File: config.mk
export PLATFORM = asap7
export DESIGN_NAME = seq_divider
export DESIGN_NICKNAME = d
export VERILOG_FILES = /design/src/rtl/seq_divider.sv
export SDC_FILE = /design/constraint.sdc
export NUM_CORES = 1
export LEC_CHECK = 0
export BUFFER_PORTS_ARGS = -buffer_cell BUFx2_ASAP7_75t_R
export CORE_MARGIN = 3
export CORE_UTILIZATION = 35
export CORNER = TC
export CTS_CLUSTER_SIZE = 20
export DETAILED_ROUTE_END_ITERATION = 10
export PLACE_DENSITY_LB_ADDON = 0.08
export RECOVER_POWER = 50
export SLEW_MARGIN = 20
export SYNTH_ARGS = -nofsm -noshare
export SYNTH_HDL_FRONTEND = slang
export SYNTH_SLANG_ARGS = --single-unit
File: constraint.sdc
# times in ps, capacitances in fF
create_clock -name clk -period 740 [get_ports clk]
set_clock_uncertainty 15 [all_clocks]
set_input_delay 111 -clock clk [delete_from_list [all_inputs] [get_ports clk]]
set_output_delay 111 -clock clk [all_outputs]
set_load 0.5 [all_outputs]
File: src/rtl/seq_divider.sv
// seq_divider: multi-cycle unsigned restoring divider, one quotient bit per clock.
// Quotient and remainder are formed in the Q and R working registers and are
// presented on the outputs directly; they hold until the next accepted start.
module seq_divider #(
   parameter int unsigned WIDTH = 64
) (
   input  logic             clk,
   input  logic             reset,
   input  logic             start,
   input  logic [WIDTH-1:0] dividend,
   input  logic [WIDTH-1:0] divisor,
   output logic             busy,
   output logic             done,
   output logic [WIDTH-1:0] quotient,
   output logic [WIDTH-1:0] remainder,
   output logic             div_by_zero
);

   localparam int unsigned CW = $clog2(WIDTH + 1);

   typedef enum logic [1:0] {
      S_IDLE = 2'd0,
      S_RUN  = 2'd1,
      S_DONE = 2'd2
   } state_t;

   state_t           state_q, state_d;
   logic [WIDTH-1:0] q_q, q_d;
   logic [WIDTH-1:0] r_q, r_d;
   logic [WIDTH-1:0] d_q, d_d;
   logic [CW-1:0]    cnt_q, cnt_d;
   logic             dz_q, dz_d;
   logic             busy_q, busy_d;
   logic             done_q, done_d;

   logic             accept;
   logic [WIDTH-1:0] r_shift;
   logic [WIDTH:0]   trial;

   // One restoring step: shift the next dividend bit into R, then trial-subtract D.
   always_comb begin
      r_shift = {r_q[WIDTH-2:0], q_q[WIDTH-1]};
      trial   = {1'b0, r_shift} - {1'b0, d_q};
   end

   // Next-state, datapath and registered-output computation.
   always_comb begin
      state_d = state_q;
      q_d     = q_q;
      r_d     = r_q;
      d_d     = d_q;
      cnt_d   = cnt_q;
      dz_d    = dz_q;
      accept  = 1'b0;

      case (state_q)
         S_IDLE: begin
            accept = start;
         end
         S_RUN: begin
            if (!trial[WIDTH]) begin
               r_d = trial[WIDTH-1:0];
               q_d = {q_q[WIDTH-2:0], 1'b1};
            end else begin
               r_d = r_shift;
               q_d = {q_q[WIDTH-2:0], 1'b0};
            end
            cnt_d = cnt_q - CW'(1);
            if (cnt_q == CW'(1)) begin
               state_d = S_DONE;
            end
         end
         S_DONE: begin
            state_d = S_IDLE;
            accept  = start;
         end
         default: begin
            state_d = S_IDLE;
         end
      endcase

      // New operation; a zero divisor resolves immediately without iterating.
      if (accept) begin
         d_d   = divisor;
         q_d   = dividend;
         r_d   = '0;
         cnt_d = CW'(WIDTH);
         dz_d  = 1'b0;
         if (divisor == '0) begin
            state_d = S_DONE;
            q_d     = '1;
            r_d     = dividend;
            dz_d    = 1'b1;
         end else begin
            state_d = S_RUN;
         end
      end

      busy_d = (state_d == S_RUN);
      done_d = (state_d == S_DONE);
   end

   // State and datapath registers with asynchronous clear.
   always_ff @(posedge clk or posedge reset) begin
      if (reset) begin
         state_q <= S_IDLE;
         q_q     <= '0;
         r_q     <= '0;
         d_q     <= '0;
         cnt_q   <= '0;
         dz_q    <= 1'b0;
         busy_q  <= 1'b0;
         done_q  <= 1'b0;
      end else begin
         state_q <= state_d;
         q_q     <= q_d;
         r_q     <= r_d;
         d_q     <= d_d;
         cnt_q   <= cnt_d;
         dz_q    <= dz_d;
         busy_q  <= busy_d;
         done_q  <= done_d;
      end
   end

   // Outputs come straight from flops.
   always_comb begin
      busy        = busy_q;
      done        = done_q;
      quotient    = q_q;
      remainder   = r_q;
      div_by_zero = dz_q;
   end

endmodule

==> results.py <==
metrics = {
    "layout": {
        "stdcell_area_um2": 273.6,
        "syn_to_final_growth_pct": 15.19,
        "multi_input_area_um2": 147.2,
        "antenna_cells": 0,
        "nets": 2310,
        "area.sequential_um2": 76.57,
        "fillers": 3600,
        "drive_gt1_frac": 0.4390,
    },
    "status": {
        "violations": "slew limit",
        "run_status": "finished, violations left",
    },
    "logic_synthesis": {
        "synth_seq_area_share": 0.3224,
        "synth_seq_cells": 202,
        "synth-warning-count": 1,
        "ys_types": 45,
        "syn-cell-area_um2": 237.5,
        "syn-instance-count": 1765,
        "avgSynthCellArea_um2": 0.1346,
    },
    "clock_tree": {
        "cts_buffer_depth": 3,
        "clock_sinks": 202,
        "cts_resized": 0,
        "cts_root_buffer": "BUFx8",
        "htree_num_levels": 1,
        "cts_buffers": 15,
        "cts.clk_slew.worst_paths_ps": 16,
        "post_cts.repair.setup_buffers": 0,
        "cts_tree": "built",
        "cts_hold_buf": 0,
        "clk_latency_ps": 90,
    },
    "timing": {
        "fmax_mhz": 1570,
        "slew_viol_final": 225,
        "rsz0062_at_grt": "false",
        "maxSlewHeadroom": -0.2547,
        "fin_crit_ps": 636.8,
        "hold_viol": 0,
        "hold_ws_ps": 30.41,
        "period_share": 0.8605,
        "fin_tns_setup_ps": 0,
        "setup_viol": 0,
        "setup_slack_ps": 103.2,
        "worstMarginPinSlew_ps": 401.5,
    },
    "global_routing": {
        "grt_pass1_vias": 17070,
        "grt_max_degree": 103,
        "grt_usage": 0.09026,
        "gr-total-overflow": 0,
        "grt_pass1_wl_um": 11430,
    },
    "routing": {
        "maxUsedRoutingLayer": "M5",
        "drc": 0,
        "ant_nets": 0,
        "wl_m4_um": 756,
        "drt_first_pass_iters": 4,
        "post_drt_via_cell_ratio": 7.955,
        "drt-m2-wl_um": 3147,
        "wl_m3_um": 3820,
        "drtIter0Drc": 494,
        "wl_per_cell_um": 3.367,
        "num_vias": 19290,
        "wl_um": 8166,
    },
    "power_and_ir_drop": {
        "p_leak_nw": 283.2,
        "power.density_nw_per_um2": 1920,
        "ir_worst_vdd_v": 0.001709,
    },
    "critical_path": {
        "crit_family": "compound AO/OA/AOI/OAI gates",
        "critPathRequiredTime_ps": 790,
        "path_buf_inv": 2,
        "worstPathMaxFanout": 31,
        "crit_type": "reg2reg",
        "reg2reg_from": "d_q[0]$_DFFE_PP0P_",
        "critPathArrivalTime_ps": 687,
        "crit_path_cell_trace": "INVx1 > AND2x2 > FAx1 > MAJx2 > OA211x2 > AOI21x1 > OA211x2 > OA222x2 > NAND2x1 > AO211x2 > BUFx3 > AND2x2 > XNOR2x1 > AO221x1 > OA21x2",
        "cpPeakStageDelay_ps": 77,
        "cp-end-kind": "register",
        "startpoint": "d_q[0]$_DFFE_PP0P_",
        "start_kind": "register",
        "slowest_stage": "AO211x2",
    },
    "floorplan": {
        "die_w_um": 32.05,
        "core_um2": 666.2,
        "initial_core_util": 0.3565,
        "rows": 95,
        "die_y_um": 32.05,
        "die_area_um2": 1027,
        "io_pins": 262,
    },
    "run": {
        "cap_violations": 0,
    },
    "hold_path": {
        "worstHoldPathType": "in2reg",
        "hold_start": "divisor[10]",
    },
    "place": {
        "dp_hpwl_um": 6342,
        "place.gp.congestion": 0.5841,
        "io_buffer_count": 261,
        "post_dp_cell_area_um2": 267.8,
        "preCtsSetupSlack_ps": 120.2,
    },
}
flip-flops by register name, indices dropped and copies added (netlist names):
register     cells
remainder       64
d_q             64
done             1
state_q          1
div_by_zero      1
cnt_q            7
quotient        64
cell usage after synthesis, drive strengths merged:
cell type / count / share of area
OR2: 77 / 0.028
AND5: 1 / 0.00049
OA222: 4 / 0.0029
AOI22: 66 / 0.041
OR4: 16 / 0.0069
AND3: 44 / 0.016
OA221: 1 / 0.00098
AND2: 183 / 0.068
OR5: 9 / 0.0044
AO22: 12 / 0.0066
AND4: 9 / 0.0039
OA21: 142 / 0.061
MAJ: 31 / 0.017
OAI21: 16 / 0.0079
NAND3: 5 / 0.0034
NOR3: 2 / 0.0014
OA31: 3 / 0.0028
AO221: 31 / 0.019
FA: 1 / 0.00086
NAND2: 96 / 0.035
AO32: 25 / 0.012
OAI22: 55 / 0.034
OA22: 5 / 0.0031
TIEHI: 1 / 0.00018
AO211: 2 / 0.0020
OR3: 24 / 0.0088
XOR2: 22 / 0.015
XNOR2: 129 / 0.089
AO21: 159 / 0.059
AOI211: 3 / 0.0022
DFFASRHQN: 202 / 0.32
OA211: 70 / 0.034
BUF: 85 / 0.028
AOI21: 29 / 0.014
AO31: 2 / 0.0020
INV: 162 / 0.030
AOI221: 4 / 0.0034
NOR2: 37 / 0.014
path summary, 6_finish.rpt:
kind / endpoint / slack, ps / cells past startpoint
hold / removal: d_q[10]$_DFFE_PP0P_ / 30 / 2
max in group asynchronous: d_q[36]$_DFFE_PP0P_ / 285 / 4
hold reg to reg: quotient[5]$_DFFE_PP0P_ / 41 / 1
setup / recovery: remainder[14]$_DFFE_PP0P_ / 103 / 15
setup reg to reg: remainder[14]$_DFFE_PP0P_ / 103 / 15
min in group asynchronous: quotient[3]$_DFFE_PP0P_ / 74 / 2
logic make-up (layout without fill, tap and decap cells):
group	after synthesis	after routing	synth area share
AO/OA/AOI/OAI	629	629	0.3076
XOR/XNOR	151	151	0.1035
adder cells (fa/ha/maj)	32	32	0.01798
buffers and inverters	247	468	0.05788
flip-flops	202	202	0.3224
other	1	202	0.0001841
AND/OR/NAND/NOR	503	503	0.1904
layout make-up:
class                   count  area share
well taps                 238     0.02537
clock inverters             5    0.001812
clock buffers              21     0.01892
inverters                 162     0.02627
multi-input cells        1315      0.5379
repair buffers            280     0.07753
tie cells                 202     0.03229
flip-flops and latches    202      0.2799
routing by layer:
layer / vias up / global-route usage
M7: - / 0
M6: 0 / 0
M5: 0 / 0.03032
M4: 178 / 0.03119
M3: 1053 / 0.1773
M2: 11260 / 0.2017
M1: 6803 / -
power breakdown:
group          switching [W]  internal (W)  leakage (nW)
logic              0.0000238    0.00000982           242
registers                  0      0.000211          33.2
clock network       0.000132      0.000149          8.53
placed cells by master (no fill, tap or decap), drive strengths merged, types with 9 or more instances in the layout:
master and instances:
OAI22 55, OAI21 16, NAND2 96, BUF 301
OR2 77, OA21 142, MAJ 31, NOR2 37
DFFASRHQN 202, XOR2 22, OR3 24, XNOR2 129
AO21 159, AO221 31, AO32 25, AOI22 66
TIEHI 202, AND3 44, INV 167, OA211 70
AO22 12, OR5 9, AOI21 29, OR4 16
AND4 9, AND2 183
through the flow:
| stage | util | power (W) | instances |
|---|---|---|---|
| after floorplan | - | 0.0002304 | 1966 |
| after global placement | 0.4020 | 0.0002500 | 2395 |
| after detailed placement | 0.4020 | 0.0002500 | 2395 |
| after CTS | 0.4105 | 0.0005303 | 2421 |
| after global routing | 0.4107 | 0.0005417 | 2425 |
| final | 0.4107 | 0.0005253 | 2425 |
No activity file was read; power rests on OpenSTA's default activity.
